--- src/rtl/tm1638_pkg.sv ---
// TM1638 shared definitions.
// Command byte, FSM states and the key-scan decode helper.
`timescale 1ns/1ps
package tm1638_pkg;

  localparam logic [7:0] CMD_READ_KEYS = 8'h42;
  localparam int NUM_READ_BYTES = 4;

  typedef enum logic [2:0] {
    IDLE,
    SETUP,
    CMD,
    WAIT,
    READ,
    FINISH
  } state_t;

  // Keys live in bit0 and bit4 of each scan byte.
  function automatic logic [7:0] decode_keys(
    input logic [31:0] r
  );
    logic [7:0] k;
    k = '0;
    for (int i = 0; i < NUM_READ_BYTES; i++) begin
      k[i]   = r[8*i];
      k[i+4] = r[8*i+4];
    end
    return k;
  endfunction

endpackage

--- src/rtl/tm1638_bit_timer.sv ---
// Half-period timer for the TM1638 serial clock.
// Strobes mark cell positions given the current clk1 level.
`timescale 1ns/1ps
module tm1638_bit_timer #(
  parameter int CLK_DIV = 50
) (
  input  logic clk,
  input  logic rst,
  input  logic en,
  input  logic lvl,
  output logic fall_tick,
  output logic rise_tick,
  output logic low_end,
  output logic cell_end
);

  localparam int CW = (CLK_DIV > 1) ? $clog2(CLK_DIV) : 1;
  localparam logic [CW-1:0] LAST = CW'(CLK_DIV - 1);

  logic [CW-1:0] cnt;
  logic first;
  logic last;

  // Count system clocks within the current half period.
  always_ff @(posedge clk) begin
    if (!rst) begin
      cnt <= '0;
    end else if (!en || cnt == LAST) begin
      cnt <= '0;
    end else begin
      cnt <= cnt + 1'b1;
    end
  end

  assign first     = (cnt == '0);
  assign last      = (cnt == LAST);
  assign fall_tick = en && first && !lvl;
  assign rise_tick = en && first && lvl;
  assign low_end   = en && last && !lvl;
  assign cell_end  = en && last && lvl;

endmodule

--- src/rtl/tm1638_key_reader.sv ---
// TM1638 key-scan reader.
// Sends read command 0x42, then shifts in four scan bytes.
`timescale 1ns/1ps
module tm1638_key_reader
  import tm1638_pkg::*;
#(
  parameter int CLK_DIV  = 50,
  parameter int WAIT_CYC = 200
) (
  input  logic        clk,
  input  logic        rst,
  input  logic        start,
  input  logic        dio_in,
  output logic        stb,
  output logic        clk1,
  output logic        dio_out,
  output logic        dio_oe,
  output logic        busy,
  output logic        done,
  output logic [31:0] raw,
  output logic [7:0]  keys
);

  localparam int WW = (WAIT_CYC > 0) ? $clog2(WAIT_CYC + 1) : 1;
  localparam logic [WW-1:0] WLAST = WW'(WAIT_CYC - 1);
  localparam logic [5:0] CMD_BITS = 6'd8;
  localparam logic [5:0] RD_BITS = 6'(NUM_READ_BYTES * 8);

  state_t      state;
  logic [5:0]  idx;
  logic [WW-1:0] wcnt;
  logic [31:0] shreg;
  logic        tmr_en;
  logic        fall_tick;
  logic        rise_tick;
  logic        low_end;
  logic        cell_end;

  assign tmr_en = (state == SETUP) ||
                  (state == CMD) ||
                  (state == READ);

  tm1638_bit_timer #(
    .CLK_DIV(CLK_DIV)
  ) u_timer (
    .clk      (clk),
    .rst      (rst),
    .en       (tmr_en),
    .lvl      (clk1),
    .fall_tick(fall_tick),
    .rise_tick(rise_tick),
    .low_end  (low_end),
    .cell_end (cell_end)
  );

  // Transfer sequencer; every pad and status output is registered.
  always_ff @(posedge clk) begin
    if (!rst) begin
      state   <= IDLE;
      stb     <= 1'b1;
      clk1    <= 1'b1;
      dio_out <= 1'b1;
      dio_oe  <= 1'b0;
      busy    <= 1'b0;
      done    <= 1'b0;
      raw     <= '0;
      keys    <= '0;
      idx     <= '0;
      wcnt    <= '0;
      shreg   <= '0;
    end else begin
      done <= 1'b0;
      unique case (state)
        IDLE: begin
          if (start) begin
            state   <= SETUP;
            stb     <= 1'b0;
            busy    <= 1'b1;
            dio_oe  <= 1'b1;
            dio_out <= 1'b1;
            clk1    <= 1'b1;
            shreg   <= '0;
          end
        end
        SETUP: begin
          if (cell_end) begin
            state   <= CMD;
            clk1    <= 1'b0;
            dio_out <= CMD_READ_KEYS[0];
            idx     <= '0;
          end
        end
        CMD: begin
          if (fall_tick) idx <= idx + 6'd1;
          if (low_end) clk1 <= 1'b1;
          if (cell_end) begin
            if (idx == CMD_BITS) begin
              state  <= WAIT;
              dio_oe <= 1'b0;
              wcnt   <= '0;
            end else begin
              clk1    <= 1'b0;
              dio_out <= CMD_READ_KEYS[idx[2:0]];
            end
          end
        end
        WAIT: begin
          if (wcnt == WLAST) begin
            state <= READ;
            clk1  <= 1'b0;
            idx   <= '0;
          end else begin
            wcnt <= wcnt + 1'b1;
          end
        end
        READ: begin
          if (fall_tick) idx <= idx + 6'd1;
          if (low_end) clk1 <= 1'b1;
          if (rise_tick) shreg <= {dio_in, shreg[31:1]};
          if (cell_end) begin
            if (idx == RD_BITS) begin
              state <= FINISH;
              stb   <= 1'b1;
              busy  <= 1'b0;
              done  <= 1'b1;
              raw   <= shreg;
              keys  <= decode_keys(shreg);
            end else begin
              clk1 <= 1'b0;
            end
          end
        end
        FINISH: begin
          state <= IDLE;
        end
        default: begin
          state <= IDLE;
        end
      endcase
    end
  end

endmodule

--- config.mk ---
export PLATFORM = asap7
export DESIGN_NAME = tm1638_key_reader
export DESIGN_NICKNAME = d
export VERILOG_FILES = /design/src/rtl/tm1638_pkg.sv /design/src/rtl/tm1638_bit_timer.sv /design/src/rtl/tm1638_key_reader.sv
export SDC_FILE = /design/constraint.sdc
export NUM_CORES = 1
export LEC_CHECK = 0
export BUFFER_PORTS_ARGS = -buffer_cell BUFx2_ASAP7_75t_R
export CORE_UTILIZATION = 55
export CORNER = WC
export CTS_BUF_LIST = BUFx16f_ASAP7_75t_R
export DETAILED_ROUTE_END_ITERATION = 7
export PLACE_DENSITY = 0.83
export SYNTH_ARGS = -nofsm -noshare
export SYNTH_HDL_FRONTEND = slang
export SYNTH_SLANG_ARGS = --single-unit
--- constraint.sdc ---
# times in ps, capacitances in fF
create_clock -name clk -period 500 [get_ports clk]
set_clock_uncertainty 5 [all_clocks]
set_input_delay 25 -clock clk [delete_from_list [all_inputs] [get_ports clk]]
set_output_delay 25 -clock clk [all_outputs]
set_load 2 [all_outputs]
==> impl_metrics.ini, run 1 <==
[outcome]
status = completed

[drt]
drtPass1Iterations = 3
detail-route-antenna-nets = 0
routed_wl_um = 1100
drc = 0
avgViaCountPerCell = 7.01
dr.first_iter.drc_count = 208
num_vias = 4590
wl_per_cell_um = 1.68

[global_routing]
grt_usage = 0.0810
grt_start_max_net_pins = 81
grt_pass1_wl_um = 1840
grt_pass1_vias = 4171
overflow = 0

[synthesis]
synth_area_per_cell_um2 = 0.117
synthDistinctLibCells = 31
async_flop_share = 0
yosysSeqAreaShare = 0.404
postSynthCellCount = 577
syn_area_um2 = 67.8
synth_seq_cells = 94
yosysWarnings = 1
yosysTopAreaCell = DFFHQNx1
yosys_most_used_dff = DFFHQNx1
synth_area_leaders = DFFHQNx1 40%, AO21x1 11%, BUFx2 7.5%
synth_top_area_frac = 0.404
syn_nets = 581

[worst_hold_path]
hold_end = shreg[31]
holdCritStartpoint = dio_in
hold_class = primary input to register
holdPathStages = 4

[critical_path]
rrSetupSlack_ps = 22
critPathArrivalTime_ps = 529
cp_slowest_cell = OR5x1
r2r-start = wcnt[1]
rr_endpoint = idx[5]
cp-end-kind = register
ff2ff_path_depth = 6
critPathRequiredTime_ps = 551
crit_path_max_incr_delay_ps = 95
cp_cell_sequence = OR3x1 > OR5x1 > AOI22x1 > OAI21x1 > AO21x1 > AO32x1
path_max_fanout = 8
crit_type = register to register
cp_num_buf_inv = 0
cp_top_family = compound AO/OA/AOI/OAI gates
critPathLaunchType = register

[placement]
dp_cells = 640
gp_congestion = 0.514
io_buffers = 49
dp_hpwl_um = 760

[layout]
fin_nets = 575
layout_common_cells = 94 x DFFHQNx1, 89 x INVx1, 84 x AO21x1, 60 x BUFx2, 53 x AND3x1
area_delta_synth_final_pct = 7.35
drive_gt1_frac = 0.337
final_util = 0.609
antennaDiodeCount = 0
layout_commonest_cell = DFFHQNx1
stdcell_count = 655

[floorplanning]
die_h_um = 13.1
ios = 50
fp.coreArea_um2 = 120
die-area_um2 = 172
start_util = 0.567
die_x_um = 13.1
row_count = 40

[sta]
period_share = 0.955
rsz0062_at_grt = false
min_period_ps = 478
timing.fmax_ghz = 2.09
tightest_slew_ps = 254
drv_slew = 0
finalSetupViolCount = 0
slew_headroom = 0.207
hold_viol = 0
setup_tns_ps = 0

[clocking]
cts_root_buffer = BUFx16f
cts_setup_buffers = 0
ctsResizeCount = 0
cts_buffers = 9
ctsHoldBuffers = 0
clockBufferDepth = 2
clk_pin_slew_ps = 18
clock_latency_ps = 66
cts_max_level = 3
cts_tree = done
clock-sinks = 94

[power_and_ir_drop]
ir_drop_mv = 4.29
p_leak_nw = 1050
p_per_area_nw_per_um2 = 5280

[run]
drv_cap = 0
==> stage by stage <==
stage / power [mW] / cell area, µm² / worst slack (ps) / hold slack, ps
floorplan: 0.210 / 67.8 / 28.0 / 65.5
global placement: 0.214 / 69.1 / 31.8 / 99.4
detailed placement: 0.215 / 69.1 / 30.2 / 101
CTS: 0.386 / 72.8 / 27.5 / 31.9
global route: 0.392 / 72.8 / 12.6 / 31.7
finish: 0.384 / 72.8 / 22.5 / 34.0
==> kinds of logic after synthesis <==
family          share of synthesized area
compound gates                      0.227
xor+xnor                           0.0118
buf+inv                             0.153
flops                               0.404
simple gates                        0.204
==> worst max path at each step <==
stage / from / end / slack [ps] / depth (start not counted)
final: wcnt[1] / idx[5] / 22 / 6
after global routing: u_timer.cnt[3] / raw[31] / 13 / 6
after CTS: wcnt[1] / register / 27 / 6
after detailed placement: state[1] / raw[6] / 30 / 6
after global placement: state[1] / raw[29] / 32 / 6
after floorplan: state[0] / state[0] / 28 / 8
==> tightest hold or removal path, delay by kind of cell <==
kind,cells,cell delay (ps)
buffers and inverters,1,24
AO/OA/AOI/OAI,1,25
AND/OR/NAND/NOR,2,49
==> per-layer routing <==
| metal | track usage | vias up | wire [µm] |
|---|---|---|---|
| M7 | 0 | - | 0 |
| M6 | 0 | 0 | 0 |
| M5 | 0.0201 | 0 | 23 |
| M4 | 0.0284 | 33 | 125 |
| M3 | 0.165 | 269 | 533 |
| M2 | 0.182 | 2430 | 416 |
| M1 | - | 1858 | - |
==> sequential cells by signal, indices dropped and copies added, names as in the netlist, named ones only <==
| register | count |
|---|---|
| idx | 6 |
| done | 1 |
| raw | 32 |
| dio_out | 1 |
| busy | 1 |
| shreg | 32 |
| wcnt | 8 |
| dio_oe | 1 |
| stb | 1 |
| clk1 | 1 |
| state | 3 |
| u_timer.cnt | 6 |
==> area by class of cell <==
class                      instances  area [µm²]
sequential                        94        27.4
clock inverter                     6       0.787
clock buffer                       9        2.89
multi-input combinational        308        30.0
inverter                          89        3.89
tap                               80        2.33
fill                             582        46.8
timing repair buffer              69        5.48
==> power by group <==
part / leakage (nW) / internal (mW) / switching [mW]
registers: 239 / 0.179 / 0.00153
logic: 740 / 0.0121 / 0.0165
clock network: 73.1 / 0.102 / 0.0719
total: 1050 / 0.293 / 0.0899
==> Yosys cell counts, types with 7 or more instances <==
cell / number
AO21x1: 84
BUFx2: 70
AO32x1: 9
BUFx3: 16
NAND2x1: 8
OA211x2: 39
OR3x1: 10
DFFHQNx1: 94
OA21x2: 7
AND3x1: 53
INVx1: 89
AND2x2: 49
No activity file was read; power rests on OpenSTA's default activity.
==> run 2, diff against run 1 <==
--- a/config.mk
+++ b/config.mk
@@ -6,11 +6,13 @@
 export NUM_CORES = 1
 export LEC_CHECK = 0
 export BUFFER_PORTS_ARGS = -buffer_cell BUFx2_ASAP7_75t_R
-export CORE_UTILIZATION = 55
+export CELL_PAD_IN_SITES_DETAIL_PLACEMENT = 1
+export CELL_PAD_IN_SITES_GLOBAL_PLACEMENT = 1
+export CORE_UTILIZATION = 46
 export CORNER = WC
 export CTS_BUF_LIST = BUFx16f_ASAP7_75t_R
 export DETAILED_ROUTE_END_ITERATION = 7
-export PLACE_DENSITY = 0.83
+export PLACE_DENSITY = 0.87
 export SYNTH_ARGS = -nofsm -noshare
 export SYNTH_HDL_FRONTEND = slang
 export SYNTH_SLANG_ARGS = --single-unit
==> impl_metrics.ini, run 2 (synthesis results as in run 1) <==
[clocking]
clock_latency_ps = 68
clk_pin_slew_ps = 17
cts_setup_buffers = 0
clock-sinks = 94
clockBufferDepth = 2
cts_max_level = 3
cts_buffers = 9
cts_tree = done
ctsHoldBuffers = 0
ctsResizeCount = 0
cts_root_buffer = BUFx16f

[sta]
setup_tns_ps = 0
finalSetupViolCount = 0
timing.fmax_ghz = 2.11
hold_viol = 0
tightest_slew_ps = 189
fin_hold_ws_ps = 33.8
rsz0062_at_grt = false
period_share = 0.948
min_period_ps = 474
slew_headroom = 0.410
drv_slew = 0

[critical_path]
critPathArrivalTime_ps = 526
rrSetupSlack_ps = 26
r2r-start = wcnt[1]
cp-end-kind = register
rr_endpoint = idx[1]
critPathRequiredTime_ps = 552
critPathLaunchType = register
ff2ff_path_depth = 6
crit_type = register to register
path_max_fanout = 8

[worst_hold_path]
holdCritStartpoint = dio_in
hold_class = primary input to register
hold_end = shreg[31]
holdPathStages = 4

[drt]
num_vias = 4592
routed_wl_um = 1250
detail-route-antenna-nets = 0
avgViaCountPerCell = 6.89
wl_m2_um = 484
m3_length_um = 627
drtPass1Iterations = 4
drc = 0
m4_length_um = 113
dr.first_iter.drc_count = 137
wl_per_cell_um = 1.88

[floorplanning]
row_count = 44
ios = 50
start_util = 0.472
die_h_um = 14.1
fp.coreArea_um2 = 144
die-area_um2 = 200
die_x_um = 14.1

[global_routing]
grt_pass1_wl_um = 2060
grt_start_max_net_pins = 56
grt_pass1_vias = 4451
grt.busiest_layer = M2
use_m4 = 0.0322
grt_usage = 0.0789
overflow = 0
use_m3 = 0.164
use_m2 = 0.170

[layout]
final_util = 0.506
n_fill_cell = 991
fin_nets = 577
reg.largest.list = raw (32), shreg (32), wcnt (8)
antennaDiodeCount = 0
layout_common_cells = 94 x DFFHQNx1, 91 x INVx1, 84 x AO21x1, 63 x BUFx2, 53 x AND3x1
drive_gt1_frac = 0.337
area_delta_synth_final_pct = 7.25
layout_commonest_cell = DFFHQNx1

[placement]
io_buffers = 49
dp_hpwl_um = 878
gp_congestion = 0.566

[power_and_ir_drop]
p_leak_nw = 1050
p_per_area_nw_per_um2 = 5240
ir_drop_mv = 2.25

[outcome]
status = completed

[run]
drv_cap = 0
## run 2: cell type report
class | instances | area, µm² | area share
Timing Repair Buffer | 71 | 5.44 | 0.0748
Inverter | 89 | 3.89 | 0.0535
Sequential cell | 94 | 27.4 | 0.377
Clock buffer | 9 | 2.89 | 0.0397
Tap cell | 88 | 2.57 | 0.0353
Multi-Input combinational cell | 308 | 30.0 | 0.412
Clock inverter | 7 | 0.525 | 0.00722
## run 2: critical path, cell delays in order (launching register included)
cell      delay (ps)
DFFHQNx1          95
OR3x1             71
OR5x1             93
AOI22x1           48
OAI21x1           55
AO21x1            44
AO32x1            49
## run 2: per-stage QoR
stage	instance area, µm²	setup slack (ps)	std cells	total power, mW
6_report	72.7	25.9	666	0.381
2_1_floorplan	67.8	28.0	577	0.210
4_1_cts	72.7	28.7	666	0.383
3_3_place_gp	69.3	44.1	650	0.214
3_5_place_dp	69.3	32.6	650	0.215
5_1_grt	72.7	12.1	666	0.390
## run 2: worst max path at each step
stage,to,start,depth (start not counted),slack [ps]
3_5_place_dp,state[0],state[2],7,33
2_1_floorplan,state[0],state[0],8,28
5_1_grt,idx[1],wcnt[1],6,12
4_1_cts,idx[1],wcnt[1],6,29
3_3_place_gp,state[0],state[2],7,44
6_report,idx[1],wcnt[1],6,26
## run 2: metal layers
metal / vias up / share of wire
M1: 1863 / -
M7: - / 0
M6: 0 / 0
M2: 2500 / 0.39
M3: 202 / 0.50
M5: 0 / 0.018
M4: 27 / 0.090
## run 2: power breakdown
group          leakage, nW  internal [mW]  switching [mW]
registers              239          0.179         0.00114
logic                  738         0.0116          0.0172
clock network         71.4          0.101          0.0699
total                 1050          0.292          0.0883
==> run 3, diff against run 2 <==
--- a/config.mk
+++ b/config.mk
@@ -8,11 +8,11 @@
 export BUFFER_PORTS_ARGS = -buffer_cell BUFx2_ASAP7_75t_R
 export CELL_PAD_IN_SITES_DETAIL_PLACEMENT = 1
 export CELL_PAD_IN_SITES_GLOBAL_PLACEMENT = 1
-export CORE_UTILIZATION = 46
+export CORE_UTILIZATION = 42
 export CORNER = WC
 export CTS_BUF_LIST = BUFx16f_ASAP7_75t_R
 export DETAILED_ROUTE_END_ITERATION = 7
-export PLACE_DENSITY = 0.87
+export PLACE_DENSITY = 0.84
 export SYNTH_ARGS = -nofsm -noshare
 export SYNTH_HDL_FRONTEND = slang
 export SYNTH_SLANG_ARGS = --single-unit
==> constraint.sdc (replaced) <==
# times in ps, capacitances in fF
create_clock -name clk -period 410 [get_ports clk]
set_clock_uncertainty 5 [all_clocks]
set_input_delay 20.5 -clock clk [delete_from_list [all_inputs] [get_ports clk]]
set_output_delay 20.5 -clock clk [all_outputs]
set_load 2 [all_outputs]
==> impl_metrics.ini, run 3 (synthesis results as in run 1) <==
[outcome]
status = finished, violations left
violations = setup timing

[drt]
wl_per_cell_um = 1.99
m3_length_um = 768
detail-route-antenna-nets = 0
wl_m2_um = 567
routed_wl_um = 1470
m4_length_um = 111
drtPass1Iterations = 4
avgViaCountPerCell = 6.87
dr.first_iter.drc_count = 110
drc = 0
num_vias = 5063

[placement]
postPlaceCellArea_um2 = 73.1
pre_cts_ws_ps = -20.9
io_buffers = 49
gp_congestion = 0.542
dp_hpwl_um = 947
dp_cells = 693

[floorplanning]
die_h_um = 14.7
fp.coreArea_um2 = 157
ios = 50
start_util = 0.432
row_count = 46
die-area_um2 = 216
die_x_um = 14.7

[global_routing]
grt_pass1_vias = 4701
grt_pass1_wl_um = 2170
overflow = 0
grt_start_max_net_pins = 51
grt_usage = 0.0773

[sta]
rsz0062_at_grt = true
setup_tns_ps = -668
slew_headroom = 0.459
tightest_slew_ps = 173
period_share = 1.04
hold_viol = 0
fin_hold_ws_ps = 24.4
fin_ws_ps = -16.6
timing.fmax_ghz = 2.34
drv_slew = 0
finalSetupViolCount = 72
min_period_ps = 427

[layout]
reg.largest.list = raw (32), shreg (32), wcnt (8)
n_fill_cell = 1083
stdcell_count = 737
fin_nets = 644
fin_area_um2 = 80.7
area_delta_synth_final_pct = 19.0
layout_common_cells = 103 x BUFx2, 94 x DFFHQNx1, 86 x INVx1, 84 x AO21x1, 50 x AND3x1
final_util = 0.514
layout_commonest_cell = BUFx2
antennaDiodeCount = 0
drive_gt1_frac = 0.422

[run]
drv_cap = 0

[critical_path]
critPathArrivalTime_ps = 479
critPathRequiredTime_ps = 463
cp-end-kind = register
critPathLaunchType = register
path_max_fanout = 8
crit_type = register to register

[clocking]
cts_tree = done
clk_pin_slew_ps = 17
ctsHoldBuffers = 0
clock-sinks = 94
clockBufferDepth = 2
cts_buffers = 9
clock_latency_ps = 67
cts_max_level = 3
cts_root_buffer = BUFx16f

[power_and_ir_drop]
ir_drop_mv = 3.04
p_leak_nw = 1250
p_per_area_nw_per_um2 = 6160
power.total_mw = 0.497

[worst_hold_path]
hold_class = primary input to register
run 3: cell count changes in the layout (fill, tap and decap cells not counted), sizes merged:
cell / change
BUF: +68
CKINVDC: +3
INV: -4
run 3: power breakdown:
group          switching, mW  internal (mW)  total (mW)  leakage (nW)
combinational         0.0235         0.0213      0.0457           933
clock                 0.0929          0.138       0.231          80.4
sequential           0.00163          0.218       0.220           239
run 3: final cells by class:
class	count	area, µm²	area share
repair buffers	138	11.9	0.147
inverters	89	3.95	0.0490
well taps	92	2.68	0.0332
flip-flops and latches	94	27.4	0.340
clock inverters	6	1.22	0.0152
multi-input cells	308	30.3	0.376
clock buffers	10	3.21	0.0398
run 3: worst paths after layout:
path	endpoint	cells past startpoint	slack, ps	from
max	register	6	-17	wcnt[2]
max reg2reg	register	6	-17	wcnt[2]
min reg2reg	stb	2	104	stb
min	stb	2	24	rst
run 3: critical path: stages, from the launching register on:
cell and delay, ps:
DFFHQNx1 82, OR3x1 56, OR5x1 87, AOI22x1 46
OAI21x1 52, AO21x1 43, AO32x1 45
run 3: per-layer routing:
layer	share of wire	vias to the layer above	global-route usage
M1	-	1997	-
M2	0.39	2823	0.168
M3	0.52	221	0.165
M4	0.076	22	0.0270
M5	0.016	0	0.0138
M6	0	0	0
M7	0	-	0
run 3: timing repair:
action                                  4_1_cts  5_1_grt
resized for setup                             4       23
gates cloned                                  0        3
setup buffers                                 8       18
pin swaps                                     5       17
endpoints found under the setup margin       77       78
